==> config.mk <==
export PLATFORM = ihp-sg13g2
export DESIGN_NAME = wb_stage
export DESIGN_NICKNAME = d
export VERILOG_FILES = /design/src/rtl/wb_stage_pkg.sv /design/src/rtl/wb_stage_load_align.sv /design/src/rtl/wb_stage.sv
export SDC_FILE = /design/constraint.sdc
export NUM_CORES = 1
export LEC_CHECK = 0
export BUFFER_PORTS_ARGS = -buffer_cell sg13g2_buf_4
export CORE_UTILIZATION = 30
export CTS_CLUSTER_DIAMETER = 80
export CTS_CLUSTER_SIZE = 7
export DETAILED_ROUTE_END_ITERATION = 12
export GPL_TIMING_DRIVEN = 0
export SLEW_MARGIN = 20
export SYNTH_ARGS = -nofsm -noshare
export SYNTH_HDL_FRONTEND = slang
export SYNTH_SLANG_ARGS = --single-unit
==> constraint.sdc <==
create_clock -name clk -period 1.3 [get_ports clk]
set_input_delay 0.065 -clock clk [delete_from_list [all_inputs] [get_ports clk]]
set_output_delay 0.065 -clock clk [all_outputs]
set_load 0.01 [all_outputs]
==> src/rtl/wb_stage_pkg.sv <==
// Shared encodings for the writeback stage: wb_sel sources, load funct3 codes, FSM states.
package wb_stage_pkg;

  localparam int unsigned XLEN_DEFAULT = 32;

  localparam logic [1:0] WB_MEM = 2'b00;
  localparam logic [1:0] WB_ALU = 2'b01;
  localparam logic [1:0] WB_PC4 = 2'b10;

  localparam logic [2:0] F3_LB  = 3'b000;
  localparam logic [2:0] F3_LH  = 3'b001;
  localparam logic [2:0] F3_LW  = 3'b010;
  localparam logic [2:0] F3_LBU = 3'b100;
  localparam logic [2:0] F3_LHU = 3'b101;

  typedef enum logic [0:0] {
    S_IDLE = 1'b0,
    S_WAIT = 1'b1
  } state_e;

  // True when the access cannot be served from a single naturally aligned lane.
  function automatic logic is_misaligned(input logic [2:0] funct3, input logic [1:0] adr);
    logic mis;
    mis = 1'b0;
    if ((funct3 == F3_LH || funct3 == F3_LHU) && adr[0]) mis = 1'b1;
    if (funct3 == F3_LW && adr != 2'b00) mis = 1'b1;
    return mis;
  endfunction

endpackage

==> src/rtl/wb_stage_load_align.sv <==
// Combinational load lane extraction and sign/zero extension.
module wb_stage_load_align
  import wb_stage_pkg::*;
#(
  parameter int unsigned XLEN = XLEN_DEFAULT
) (
  input  logic [2:0]      funct3,
  input  logic [1:0]      adr,
  input  logic [XLEN-1:0] rdata,
  output logic [XLEN-1:0] data
);

  logic [7:0]  byte_lane;
  logic [15:0] half_lane;

  always_comb begin
    byte_lane = rdata[8*adr +: 8];
    half_lane = rdata[16*adr[1] +: 16];
    case (funct3)
      F3_LB:   data = {{(XLEN-8){byte_lane[7]}}, byte_lane};
      F3_LBU:  data = {{(XLEN-8){1'b0}}, byte_lane};
      F3_LH:   data = {{(XLEN-16){half_lane[15]}}, half_lane};
      F3_LHU:  data = {{(XLEN-16){1'b0}}, half_lane};
      default: data = rdata;
    endcase
  end

endmodule

==> src/rtl/wb_stage.sv <==
// Writeback stage: waits on data-memory responses, selects the source and drives the RF port.
// Optional WB_MISALIGN_CHECK_EN adds misalign_err and suppresses misaligned load writes.
module wb_stage
  import wb_stage_pkg::*;
#(
  parameter int unsigned XLEN     = XLEN_DEFAULT,
  parameter int unsigned MAX_WAIT = 15
) (
  input  logic            clk,
  input  logic            rst,
  input  logic [2:0]      funct3W,
  input  logic [XLEN-1:0] mem_adrW,
  input  logic [XLEN-1:0] pc_plus4W,
  input  logic [XLEN-1:0] alu_outW,
  input  logic [1:0]      wb_selW,
  input  logic            reg_writeW,
  input  logic [4:0]      rdW,
  input  logic            dmem_rvalid,
  input  logic [XLEN-1:0] dmem_rdata,
  output logic            stall_out,
  output logic            rf_we,
  output logic [4:0]      rf_wa,
  output logic [XLEN-1:0] rf_wd,
  output logic            load_timeout
`ifdef WB_MISALIGN_CHECK_EN
  ,
  output logic            misalign_err
`endif
);

  localparam int unsigned CntW = $clog2(MAX_WAIT + 1);

  state_e          state_q, state_d;
  logic [CntW-1:0] cnt_q, cnt_d;
  logic            is_load;
  logic            retire;
  logic            timeout;
  logic            misalign;
  logic            we;
  logic [XLEN-1:0] load_data;
  logic [XLEN-1:0] wb_data;
  logic            unused_adr;

  assign unused_adr = ^mem_adrW[XLEN-1:2];
  assign is_load    = reg_writeW && (wb_selW == WB_MEM);

  wb_stage_load_align #(
    .XLEN(XLEN)
  ) u_load_align (
    .funct3(funct3W),
    .adr   (mem_adrW[1:0]),
    .rdata (dmem_rdata),
    .data  (load_data)
  );

  always_comb begin
    case (wb_selW)
      WB_MEM:  wb_data = load_data;
      WB_PC4:  wb_data = pc_plus4W;
      default: wb_data = alu_outW;
    endcase
  end

`ifdef WB_MISALIGN_CHECK_EN
  assign misalign = is_load && is_misaligned(funct3W, mem_adrW[1:0]);
`else
  assign misalign = 1'b0;
`endif

  always_comb begin
    state_d   = state_q;
    cnt_d     = cnt_q;
    stall_out = 1'b0;
    retire    = 1'b0;
    timeout   = 1'b0;
    unique case (state_q)
      S_IDLE: begin
        if (is_load && !dmem_rvalid) begin
          stall_out = 1'b1;
          state_d   = S_WAIT;
          cnt_d     = CntW'(1);
        end else begin
          retire = 1'b1;
        end
      end
      S_WAIT: begin
        if (dmem_rvalid) begin
          retire  = 1'b1;
          state_d = S_IDLE;
          cnt_d   = '0;
        end else if (cnt_q >= CntW'(MAX_WAIT)) begin
          // Stall is held through the final wait cycle; released once back in IDLE.
          stall_out = 1'b1;
          timeout   = 1'b1;
          state_d   = S_IDLE;
          cnt_d     = '0;
        end else begin
          stall_out = 1'b1;
          cnt_d     = cnt_q + CntW'(1);
        end
      end
      default: begin
        state_d = S_IDLE;
        cnt_d   = '0;
      end
    endcase
  end

  assign we = retire && reg_writeW && (rdW != 5'd0) && !misalign;

  always_ff @(posedge clk) begin
    if (rst) begin
      state_q      <= S_IDLE;
      cnt_q        <= '0;
      rf_we        <= 1'b0;
      rf_wa        <= 5'd0;
      rf_wd        <= '0;
      load_timeout <= 1'b0;
    end else begin
      state_q      <= state_d;
      cnt_q        <= cnt_d;
      rf_we        <= we;
      load_timeout <= timeout;
      if (we) begin
        rf_wa <= rdW;
        rf_wd <= wb_data;
      end
    end
  end

`ifdef WB_MISALIGN_CHECK_EN
  always_ff @(posedge clk) begin
    if (rst) misalign_err <= 1'b0;
    else     misalign_err <= retire && misalign;
  end
`endif

endmodule

=== Word level (Yosys, flattened, before mapping) ===
Index checks and enable logic that the tools add are counted.

* $add $sub $neg: 1
* $lt $le $gt $ge: 1
* Equality and inequality tests: 5
* Shift-type cells: 2
* Mux-type cells: 16
* Bitwise logic cells: 1
* Reductions and logical operators: 9

{| class="wikitable"
|+ Operators by type and width
! cell !! count
|-
| 32-bit case mux with 4 select lines || 1
|-
| 32-bit case mux with 2 select lines || 1
|-
| 32-bit by 6-bit indexed part select with 16-bit output || 1
|-
| 32-bit by 6-bit indexed part select with 8-bit output || 1
|-
| 4-bit 2-to-1 mux || 3
|-
| 4-bit case mux with 2 select lines || 1
|-
| 1-bit 2-to-1 mux || 7
|-
| 3-bit == test, second input constant || 2
|-
| 1-bit case mux with 2 select lines || 3
|-
| 5-bit nonzero test || 1
|-
| 4-bit by 1-bit adder with 4-bit output, second input constant || 1
|-
| 4-bit >= comparator, second input constant || 1
|-
| 1-bit logical AND || 4
|-
| 3-bit by 1-bit == test with 1-bit output, second input constant || 1
|-
| 3-bit zero test || 1
|-
| 3-bit OR reduction || 1
|-
| 2-bit == test, second input constant || 1
|-
| 2-bit zero test || 1
|-
| 2-bit != test, second input constant || 1
|-
| 1-bit zero test || 1
|-
| 1-bit NOT || 1
|}

* Bits in registers: 44
* Bits of input ports: 142
* Output and inout bits: 40
* Logic and storage cells: 41

=== Longest topological paths before layout ===
Gate-level depths: netlist of run 1.

* Word-level depth: 7
* Depth in mapped cells: 8
* Mapped depth without buffers: 5

=== By module ===
A second synthesis of run 1 with hierarchy kept.

* Cells, all modules: 444
* Area, all modules: 6934.6 sq um

{| class="wikitable"
|+ By module, submodules not included
! module !! times used !! cells each !! area each (sq um) !! seq. area each (sq um)
|-
| wb_stage || 1 || 288 || 5330.7 || 2155.5
|-
| wb_stage_load_align || 1 || 156 || 1603.9 || 0.0
|}

=== Worst setup path after synthesis of run 1 ===
Ideal clock, no wire load.

* Path kind: reg2reg
* Start: register state_q
* End: register rf_wd[7]
* Setup time: 126 ps
* Arrival time: 938 ps
* Data required time: 1174 ps
* Path slack: 236 ps
* Cell stages (with the launch flop): 8
* Buffers on the path: 2
* Clock period less this slack: 1064 ps
* Cells stage by stage: dfrbpq_1 -> nor2b_1 -> a21oi_2 -> or4_1 -> buf_8 -> buf_8 -> a21o_1 -> o21ai_1

* Word-level cells in the longest chain between the ends: 4

{| class="wikitable"
|+ RTL lines
! element !! RTL line !! source
|-
| start, declared || wb_stage.sv:33 || <nowiki>state_e state_q, state_d;</nowiki>
|-
| start signal, assigned || wb_stage.sv:120 || <nowiki>state_q <= state_d;</nowiki>
|-
| 1-bit NOT (no line) || -- ||
|-
| 1-bit case mux with 2 select lines * || wb_stage.sv:76 || <nowiki>unique case (state_q)</nowiki>
|-
| 1-bit logical AND * (2 in series) || wb_stage.sv:109 || <nowiki>assign we = retire && reg_writeW && (rdW != 5'd0) && !misalign;</nowiki>
|-
| end signal, assigned || wb_stage.sv:126 || <nowiki>rf_wd <= wb_data;</nowiki>
|-
| end, declared || wb_stage.sv:23 || <nowiki>output logic [XLEN-1:0] rf_wd,</nowiki>
|}

Mark *: on every way between the ends. The rest lies on a longest branch, timed or not.
A chain may end at the register's enable or synchronous reset.

=== Final worst setup path of run 1 ===
Same ends and word-level chain as after synthesis.

==> metrics.txt, run 1 <==
total CTS buffers 9; die area approximately 29000 um^2; setup TNS 0 ns; DRC Markers 0; most frequent cell after synthesis a21oi_1; area leader, netlist dfrbpq_1; antenna diode count 0; Yosys warnings 1; core area 17800 um^2; PortBufs about 150; DRT Metal2 WL around 9300 um; CTS root buffer buf_4; Design Area, Final 8480 um^2; Slew Viols, Final 0; main flop type after synthesis dfrbpq_1; Final Skew 0.00575 ns; Net Sw Power between 0.7 and 0.8 mW; Routed WL per cell 30.3 um; post-synth top area share 39.4%; Cell Count, Final, Fillers Out 617; remaining global-route overflow 0; share of layout cells above drive strength 1 between 30% and 40%; final setup fails 0; Routed Metal4 length roughly 800 um; most frequent cells after synthesis 63 x a21oi_1, 44 x dfrbpq_1, 42 x o21ai_1; first-pass GRT wire length 27100 um; Worst Hold Class in -> reg; Worst setup EP type flip-flop; clock latency on the worst-skew pair 0.24 ns; Cells after Synth 374; mapped cell area 5480 um^2; CP Launch Type flip-flop; WP data arrival about 1.4 ns; Reg power frac between 50% and 60%; hold_ws between 0.02 and 0.025 ns; drt first pass iters 4; hpwl dp 16000 um; placed inst area around 8200 um^2; WP data required about 1.4 ns; clk sinks 44; Worst-Margin Slew about 0.32 ns; Clock power frac roughly 18%; max cap viols 0; setup slack at placement -0.413 ns; Unique masters post-synth 31; total power draw between 3 and 4 mW; Max clock buf depth 2; Final period util a little over nine tenths; Synth area leaders dfrbpq_1 39%, a21oi_1 10%, a22oi_1 7.1%; pwr/cell area between 300 and 400 nW/um^2; vias in the first global route about 3800; Rows 35; Placed Cells roughly 600; status complete, no violations; max-fanout violation count 0; initial DRC count roughly 160; Hold Fails Final Rpt 0; Initial Util a little under a third; die span in y between 150 and 200 um; Min Clock Period, post-route about 1.2 ns; fmax approximately 800 MHz; H-tree depth 3; routability cong. 0.563; largest net degree at the start of global routing 9; Total GRT Usage under 10%; Synth Register Bits between 40 and 50; Rel. slew slack 87.1%; io pins 182; initial antenna violation count 0; worst-path maximum fanout 8; Syn-to-layout area delta 54.8%; vias post-DR about 3600; worst vdd ir about 0.0092 V; Gate power share around 23%; crit path kind reg -> reg; vias per inst between 5 and 6; Horiz. Die Dim between 150 and 200 um; Syn Area/Cell approximately 15 um^2; post-route ant nets 0; Well-Tap Cells 0; CTS tree done; sw frac roughly 21%; nets@finish approximately 760; clk slew on worst S/H paths around 0.05 ns; Int Power 2.64 mW; worst setup margin around 0.056 ns; Metal3 wire len about 8600 um; Seq/Total Area, Yosys around 39%; fin util a little under half; Leak 632 nW; Final Routed Wirelength 18700 um
## worst max-delay path, cell delays in order, from the launching register on
cell and delay [ns]:
dfrbpq_2 0.21, nor2b_2 0.07, a21oi_2 0.08, buf_4 0.11
or4_1 0.21, buf_8 0.09, buf_8 0.07, buf_4 0.09
a21o_1 0.13, o21ai_1 0.04
## power by group through the flow
| stage | sequential, mW | combinational (mW) | clock, mW |
|---|---|---|---|
| detailed placement | 2.01 | 0.754 | 0 |
| CTS | 1.98 | 0.767 | 0.619 |
| floorplan | 2.02 | 0.299 | 0 |
| global route | 1.99 | 0.842 | 0.667 |
| finish | 1.98 | 0.773 | 0.600 |
| global placement | 2.00 | 0.718 | 0 |
## flip-flops by register name, summed over array words and instances (netlist names)
signal        cells
cnt_q             4
load_timeout      1
rf_wa             5
rf_wd            32
rf_we             1
state_q           1
## worst paths after layout
path	end	from	slack, ns	cells after the start
worst max-delay path	rf_wd[7]$_SDFFE_PP0P_	state_q$_SDFF_PP0_	0.06	9
worst min-delay path	rf_wa[4]$_SDFFE_PP0P_	rdW[4]	0.02	3
worst max register to register	rf_wd[7]$_SDFFE_PP0P_	state_q$_SDFF_PP0_	0.06	9
worst min register to register	rf_wa[2]$_SDFFE_PP0P_	rf_wa[2]$_SDFFE_PP0P_	0.31	2
## what timing repair did
action,in CTS,in global routing
pin swaps,1,1
cloned,0,0
setup buffers,1,1
endpoints found under the hold margin,2,1
resized for setup,13,8
hold buffers,2,1
endpoints found under the setup margin,28,19
## cell type report
type	instances	area [um^2]
inverter	5	27.2
tie	44	319
clock buffer	9	131
sequential	44	2160
fill	1119	9300
multi-input combinational	288	2970
clock inverter	4	21.8
timing repair buffer	187	2510
buffer	36	348
## metal layers
metal   global-route usage [%]  vias up  share of wire, %
Metal1                       -     1883                 -
Metal2                    21.0     1587                50
Metal3                    14.2      103                46
Metal4                       0        0               4.2
Metal5                       0        -                 0
## cell usage in the layout, fill, tap and decap left out, drive strengths merged, types with 10 or more instances in the layout
master  count
a21o       12
dfrbpq     44
tiehi      44
nor2       10
nand2      10
a21oi      64
a221oi     14
nor3       10
nor2b      30
nor4       17
o21ai      42
buf       229
a22oi      36
## cell families after synthesis
| family | synth area share (%) |
|---|---|
| compound gates | 31.3 |
| simple gates | 21.0 |
| mux | 1.39 |
| buf+inv | 6.86 |
| other cells | 0.133 |
| flops | 39.4 |
No activity file was read; power rests on OpenSTA's default activity.
==> run 2: changes to the inputs <==
Settings changed: SYNTH_HIERARCHICAL set to 1.
==> metrics.txt, run 2 <==
hpwl dp 17700 um (+11%); Final Routed Wirelength 20100 um (+7.5%); worst r2r dst rf_wd[9]$_SDFFE_PP0P_; main flop type after synthesis dfrbpq_1; most frequent cells after synthesis 79 x mux2_1, 58 x o21ai_1, 45 x nand3_1; Worst Hold Depth 2 (-1); Int Power 3.04 mW (+15%); clk sinks 44 (unchanged); vias in the first global route 4142 (+10%); core area 22400 um^2 (+26%); largest net degree at the start of global routing 9 (unchanged); mapped cell area 6930 um^2 (+27%); max cap viols 0 (unchanged); fmax 823 MHz (+2.4%); Routed WL per cell 29.5 um (-2.7%); FF+latch area 2160 um^2 (about the same); Seq/Total Area, Yosys 31.1% (-8.3 points); FILL cells 1395 (+25%); Placed Cells 667 (+11%); Routed Metal4 length 299 um (-62%); WP data required 1.35 ns (-0.06 ns); Clock power frac 22.9% (+5.0 points); nets@finish 822 (+8.6%); Worst Hold Class in -> reg; portion of netlist area occupied by mux cells 21.8% (+20 points); die area 35000 um^2 (+21%); r2r setup slk 0.09 ns (+0.03 ns); hold_sp dmem_rvalid; clock latency on the worst-skew pair 0.18 ns (-0.06 ns); Cell Count, Final, Fillers Out 682 (+11%); Most flops, register rf_wd; worst vdd ir 0.00402 V (-56%); die span in y 187 um (+9.9%); Final Skew 0.00241 ns (-0.00334 ns); status complete, no violations; Worst setup EP type flip-flop; initial antenna violation count 0 (unchanged); remaining global-route overflow 0 (unchanged); max-fanout violation count 0 (unchanged); Synth area leaders dfrbpq_1 31%, mux2_1 21%, o21ai_1 7.6%; Crit Reg-Reg Startpoint state_q$_SDFF_PP0_; Net Sw Power 0.811 mW (+13%); footprint of the multi-input gates 3910 um^2 (+32%); clk slew on worst S/H paths 0.03 ns (-0.02 ns); DRC Markers 0 (unchanged); final setup fails 0 (unchanged); Rows 39 (+11%); highest routed layer Metal4; cells along the critical path nor2b_1 -> a21oi_2 -> buf_8 -> buf_2 -> buf_8 -> buf_2 -> o21ai_1 -> a21oi_2; Min Clock Period, post-route 1.21 ns (-0.0293 ns); Top Registers rf_wd: 32 flops, rf_wa: 5 flops, cnt_q: 4 flops; Yosys warnings 4 (+3); most frequent cell after synthesis mux2_1; routability cong. 0.569 (+1.1%); CTS tree done; DRT Metal2 WL 10800 um (+16%); Hold Path End state_q$_SDFF_PP0_; commonest non-fill, non-tap cells in the layout 150 x buf_4, 79 x mux2_1, 58 x o21ai_1, 45 x nand3_1; Total GRT Usage 7.70% (-0.93 points); pwr/cell area 388 nW/um^2 (-2.0%); worst-path maximum fanout 8 (unchanged); WP data arrival 1.26 ns (-0.09 ns); Rel. slew slack 90.2% (+3.1 points); RSZ-0062 raised after global routing no; Gate power share 25.6% (+2.6 points); io pins 182 (unchanged); xor/xnor share of the synthesized area 0.209% (+0.21 points); sw frac 21.1% (-0.35 points); Worst path slowest cell dfrbpq_1; CTS root buffer buf_8; Reg power frac 51.4% (-7.7 points); initial DRC count 227 (+38%); Max clock buf depth 2 (unchanged); antenna diode count 0 (unchanged); Hold Fails Final Rpt 0 (unchanged); CP Launch Type flip-flop; Leak 850 nW (+34%); first-pass GRT wire length 29800 um (+9.9%); hold buffers post-CTS 0 (-2); combinational family with the most area after synthesis multiplexers; vias post-DR 3829 (+7.2%); Worst-Margin Slew 0.246 ns (-0.0765 ns); Syn-to-layout area delta 43.1%; largest delay contributor family on the critical path buffers and inverters; fin util 44.4% (-3.3 points); Compound-Gate Fraction of Synth Area 18.3% (-13 points); post-route ant nets 0 (unchanged); area leader, netlist dfrbpq_1; CP max stage delay 0.20 ns (about the same); worst path buffer plus inverter count 4 (unchanged); Initial Util 31.0% (+0.21 points); Largest register FFs 32 (unchanged); H-tree depth 3 (unchanged); Slew Viols, Final 0 (unchanged); Final period util 93.5% (-2.3 points); R2R cell count 8 (-1); Unique masters post-synth 31 (unchanged); Synth Register Bits 44 (unchanged); crit path kind reg -> reg; total CTS buffers 9 (unchanged); vias per inst 5.61 (-3.0%); Metal3 wire len 9020 um (+4.7%); Horiz. Die Dim 187 um (+9.9%); simple-gate area share of the yosys netlist 16.1% (-4.9 points); commonest non-fill, non-tap cell in the layout buf_4; share of layout cells above drive strength 1 33.1% (+2.5 points); Well-Tap Cells 0 (unchanged); Cells after Synth 444 (+19%); Syn Area/Cell 15.6 um^2 (+6.6%); drt first pass iters 4 (unchanged); PortBufs 146 (-1.4%); post-synth top area share 31.1% (-8.3 points)
==> run 2: layer usage <==
layer | up-vias | GRT usage [%]
Metal5 | - | 0
Metal4 | 0 | 0
Metal2 | 1742 | 19.3
Metal3 | 55 | 12.2
Metal1 | 2032 | -
==> run 2: worst reg2reg max path: stages, from the launching register on <==
cell and delay (ns):
dfrbpq_1 0.20, nor2b_1 0.11, a21oi_2 0.11, buf_8 0.09
buf_2 0.14, buf_8 0.11, buf_2 0.12, o21ai_1 0.14
a21oi_2 0.08
==> run 2: worst max path at each step <==
stage,from,endpoint,slack [ns],cells past startpoint
after global routing,state_q$_SDFF_PP0_,rf_wd[24]$_SDFFE_PP0P_,0.008,8
after detailed placement,mem_adrW[1],rf_wd[29]$_SDFFE_PP0P_,-0.39,10
after global placement,mem_adrW[0],rf_wd[6]$_SDFFE_PP0P_,-0.07,9
after floorplan,mem_adrW[0],rf_wd[4]$_SDFFE_PP0P_,0.19,8
final,state_q$_SDFF_PP0_,rf_wd[9]$_SDFFE_PP0P_,0.09,8
after CTS,state_q$_SDFF_PP0_,rf_wd[9]$_SDFFE_PP0P_,0.005,8
==> run 2: repair_timing <==
action | in CTS | in global routing
gates cloned | 0 | 0
resized for setup | 6 | 14
pin swaps | 1 | 6
setup buffers | 2 | 0
endpoints found under the hold margin | 0 | 0
endpoints found under the setup margin | 28 | 25
==> run 2: final cells by class <==
cell class	instances	area share (%)
Buffer	41	7.00
Clock buffer	9	2.14
Clock inverter	4	0.219
Inverter	31	1.70
Multi-Input combinational cell	327	39.4
Sequential cell	44	21.7
Tie cell	44	3.22
Timing Repair Buffer	182	24.6
==> run 2: logic make-up (layout without fill, tap and decap cells) <==
kind of cell              count (synthesis)  in the layout
muxes                                    81             81
buffers and inverters                    72            267
xor gates and xnor gates                  1              1
AOI/OAI and AO/OA                       119            119
and+or+nand+nor                         126            126
other                                     1             44
DFF                                      44             44
==> run 2: power groups by stage <==
stage                     logic [mW]  registers [mW]  clock network (mW)
after floorplan                0.514            2.00                   0
after global placement         0.943            1.99                   0
after detailed placement       0.978            2.00                   0
after CTS                      0.986            1.98               0.906
after global routing            1.08            1.99               0.972
final                          0.987            1.98               0.883
==> run 2: stage by stage <==
| step | setup WS, ns | area, um^2 | total power, mW | hold WS (ns) | setup TNS (ns) |
|---|---|---|---|---|---|
| 4_1_cts | 0.00455 | 9870 | 3.87 | 0.0278 | 0 |
| 6_report | 0.0851 | 9930 | 3.85 | 0.0452 | 0 |
| 5_1_grt | 0.00770 | 9930 | 4.04 | 0.0268 | 0 |
| 2_1_floorplan | 0.187 | 7250 | 2.52 | 0.124 | 0 |
| 3_5_place_dp | -0.388 | 9610 | 2.98 | 0.227 | -6.90 |
| 3_3_place_gp | -0.0680 | 9370 | 2.94 | 0.225 | -0.396 |
==> run 3: changes to the inputs <==
Settings changed: PLACE_DENSITY set to 0.64.
==> metrics.txt, run 3 (synthesis results as in run 2) <==
pwr/cell area 390 nW/um^2 (+0.67%); Rel. slew slack 89.9% (-0.31 points); Gate power share 25.6% (about the same); clock latency on the worst-skew pair 0.17 ns (about the same); H-tree depth 3 (unchanged); hold_sp dmem_rvalid; vias per inst 5.70 (+1.6%); Crit Reg-Reg Startpoint state_q$_SDFF_PP0_; clk slew on worst S/H paths 0.03 ns (about the same); antenna diode count 0 (unchanged); initial DRC count 182 (-20%); CTS root buffer buf_8; hold buffers post-CTS 0 (unchanged); Clock power frac 23.3% (+0.4 points); drt first pass iters 4 (unchanged); worst-path maximum fanout 8 (unchanged); CP Launch Type primary input; Horiz. Die Dim 187 um (unchanged); setup TNS 0 ns (unchanged); Routed Metal4 length 498 um (+67%); Rows 39 (unchanged); RSZ-0062 raised after global routing yes; io pins 182 (unchanged); core area 22400 um^2 (unchanged); CTS tree done; CP max stage delay 0.22 ns (+0.02 ns); Hold Path End state_q$_SDFF_PP0_; Final Routed Wirelength 20600 um (+2.6%); Metal3 wire len 8880 um (-1.6%); Worst Hold Class in -> reg; hpwl dp 17800 um (+0.78%); Min Clock Period, post-route 1.23 ns (+0.0137 ns); vias post-DR 3896 (+1.7%); largest net degree at the start of global routing 9 (unchanged); PortBufs 146 (unchanged); Initial Util 31.0% (unchanged); worst r2r dst rf_wd[19]$_SDFFE_PP0P_; clk sinks 44 (unchanged); Final Skew 0.00427 ns (+0.00186 ns); crit path kind in -> reg; r2r setup slk 0.11 ns (+0.02 ns); WP data required 1.34 ns (about the same); Reg power frac 51.1% (-0.3 points); Int Power 3.04 mW (about the same); nets@finish 823 (+0.12%); Worst path slowest cell buf_1; R2R cell count 8 (unchanged); max cap viols 0 (unchanged); final setup fails 0 (unchanged); routability cong. 0.566 (-0.68%); Syn-to-layout area delta 43.1% (unchanged); Worst setup EP type flip-flop; Max clock buf depth 2 (unchanged); highest routed layer Metal4; Top Registers rf_wd: 32 flops, rf_wa: 5 flops, cnt_q: 4 flops; DRT Metal2 WL 11200 um (+4.2%); DRC Markers 0 (unchanged); die area 35000 um^2 (unchanged); sw frac 21.6% (+0.51 points); Net Sw Power 0.836 mW (+3.1%); status complete, no violations; WP data arrival 1.27 ns (about the same); post-route ant nets 0 (unchanged); Total GRT Usage 7.88% (+0.18 points); largest delay contributor family on the critical path buffers and inverters; die span in y 187 um (unchanged); total CTS buffers 9 (unchanged); Leak 847 nW (-0.31%); first-pass GRT wire length 30600 um (+2.7%); setup slack at placement -0.380 ns (+0.00742 ns); worst vdd ir 0.00799 V (+99%); commonest non-fill, non-tap cells in the layout 151 x buf_4, 79 x mux2_1, 58 x o21ai_1, 45 x nand3_1; worst path buffer plus inverter count 5 (+1); remaining global-route overflow 0 (unchanged); Largest register FFs 32 (unchanged); CP dominant cell by count buf_1; Hold Fails Final Rpt 0 (unchanged); Worst-Margin Slew 0.254 ns (+0.00789 ns); fmax 814 MHz (-1.1%); worst setup margin 0.0714 ns (-0.0137 ns); Most flops, register rf_wd; Final period util 94.5% (+1.1 points); Slew Viols, Final 0 (unchanged); initial antenna violation count 0 (unchanged); max-fanout violation count 0 (unchanged); Worst Hold Depth 2 (unchanged); vias in the first global route 4285 (+3.5%); Routed WL per cell 30.2 um (+2.4%); cells along the critical path buf_4 -> or2_1 -> nor4_2 -> buf_8 -> buf_1 -> buf_16 -> buf_1 -> o21ai_1 -> a21oi_2; Well-Tap Cells 0 (unchanged); commonest non-fill, non-tap cell in the layout buf_4; share of layout cells above drive strength 1 33.1% (-0.049 points)
## run 3: cell types whose count changed in the layout (fill, tap and decap cells not counted)
| cell | change |
|---|---|
| buf_2 | -1 |
| nor2b_1 | -1 |
| buf_8 | -1 |
| buf_1 | +2 |
| buf_4 | +1 |
| nor2b_2 | +1 |
## run 3: metal layers
metal   vias up  track usage, %
Metal1     2033               -
Metal2     1788            20.3
Metal3       75            12.0
Metal4        0           0.193
Metal5        -               0
## run 3: how the worst max path moves through the flow
stage	from	to	slack [ns]	depth (start not counted)
finish	rdW[1]	rf_wd[9]$_SDFFE_PP0P_	0.07	9
global route	mem_adrW[1]	rf_wd[27]$_SDFFE_PP0P_	-0.006	9
CTS	mem_adrW[1]	rf_wd[27]$_SDFFE_PP0P_	0.01	9
detailed placement	mem_adrW[1]	rf_wd[16]$_SDFFE_PP0P_	-0.38	10
global placement	mem_adrW[0]	rf_wd[6]$_SDFFE_PP0P_	-0.07	9
floorplan	mem_adrW[0]	rf_wd[4]$_SDFFE_PP0P_	0.19	8
## run 3: repair_timing
action	in CTS	in global routing
pin swaps	1	6
setup buffers	3	0
setup endpoints to repair	28	25
gates resized for setup	8	11
## run 3: final cells by class
class	count	area, um^2
buffer	41	695
clock buffer	9	212
clock inverter	4	21.8
fill	1408	12400
inverter	31	169
multi-input combinational	327	3910
sequential	44	2160
tie	44	319
timing repair buffer	183	2440
## run 3: worst reg2reg max path, stage by stage (launching register included)
cell	delay, ns
dfrbpq_1	0.21
nor2b_2	0.08
a21oi_2	0.09
buf_8	0.09
buf_2	0.14
buf_8	0.11
buf_2	0.11
o21ai_1	0.15
a21oi_2	0.09
## run 3: power by group through the flow
stage	Sequential [mW]	Clock (mW)	Combinational, mW
2_1_floorplan	2.00	0	0.514
3_3_place_gp	2.00	0	0.941
3_5_place_dp	2.00	0	0.977
4_1_cts	1.98	0.925	0.988
5_1_grt	1.99	0.970	1.08
6_report	1.98	0.902	0.992
## run 3: metrics by stage
stage	cells	instance area, um^2	power, mW	hold slack, ns	utilization (%)
5_1_grt	683	9930	4.04	0.0356	44.4
6_report	683	9930	3.88	0.0480	44.4
4_1_cts	683	9880	3.90	0.0412	44.2
2_1_floorplan	487	7250	2.52	0.124	-
3_5_place_dp	667	9610	2.98	0.230	43.0
3_3_place_gp	633	9370	2.94	0.226	41.9
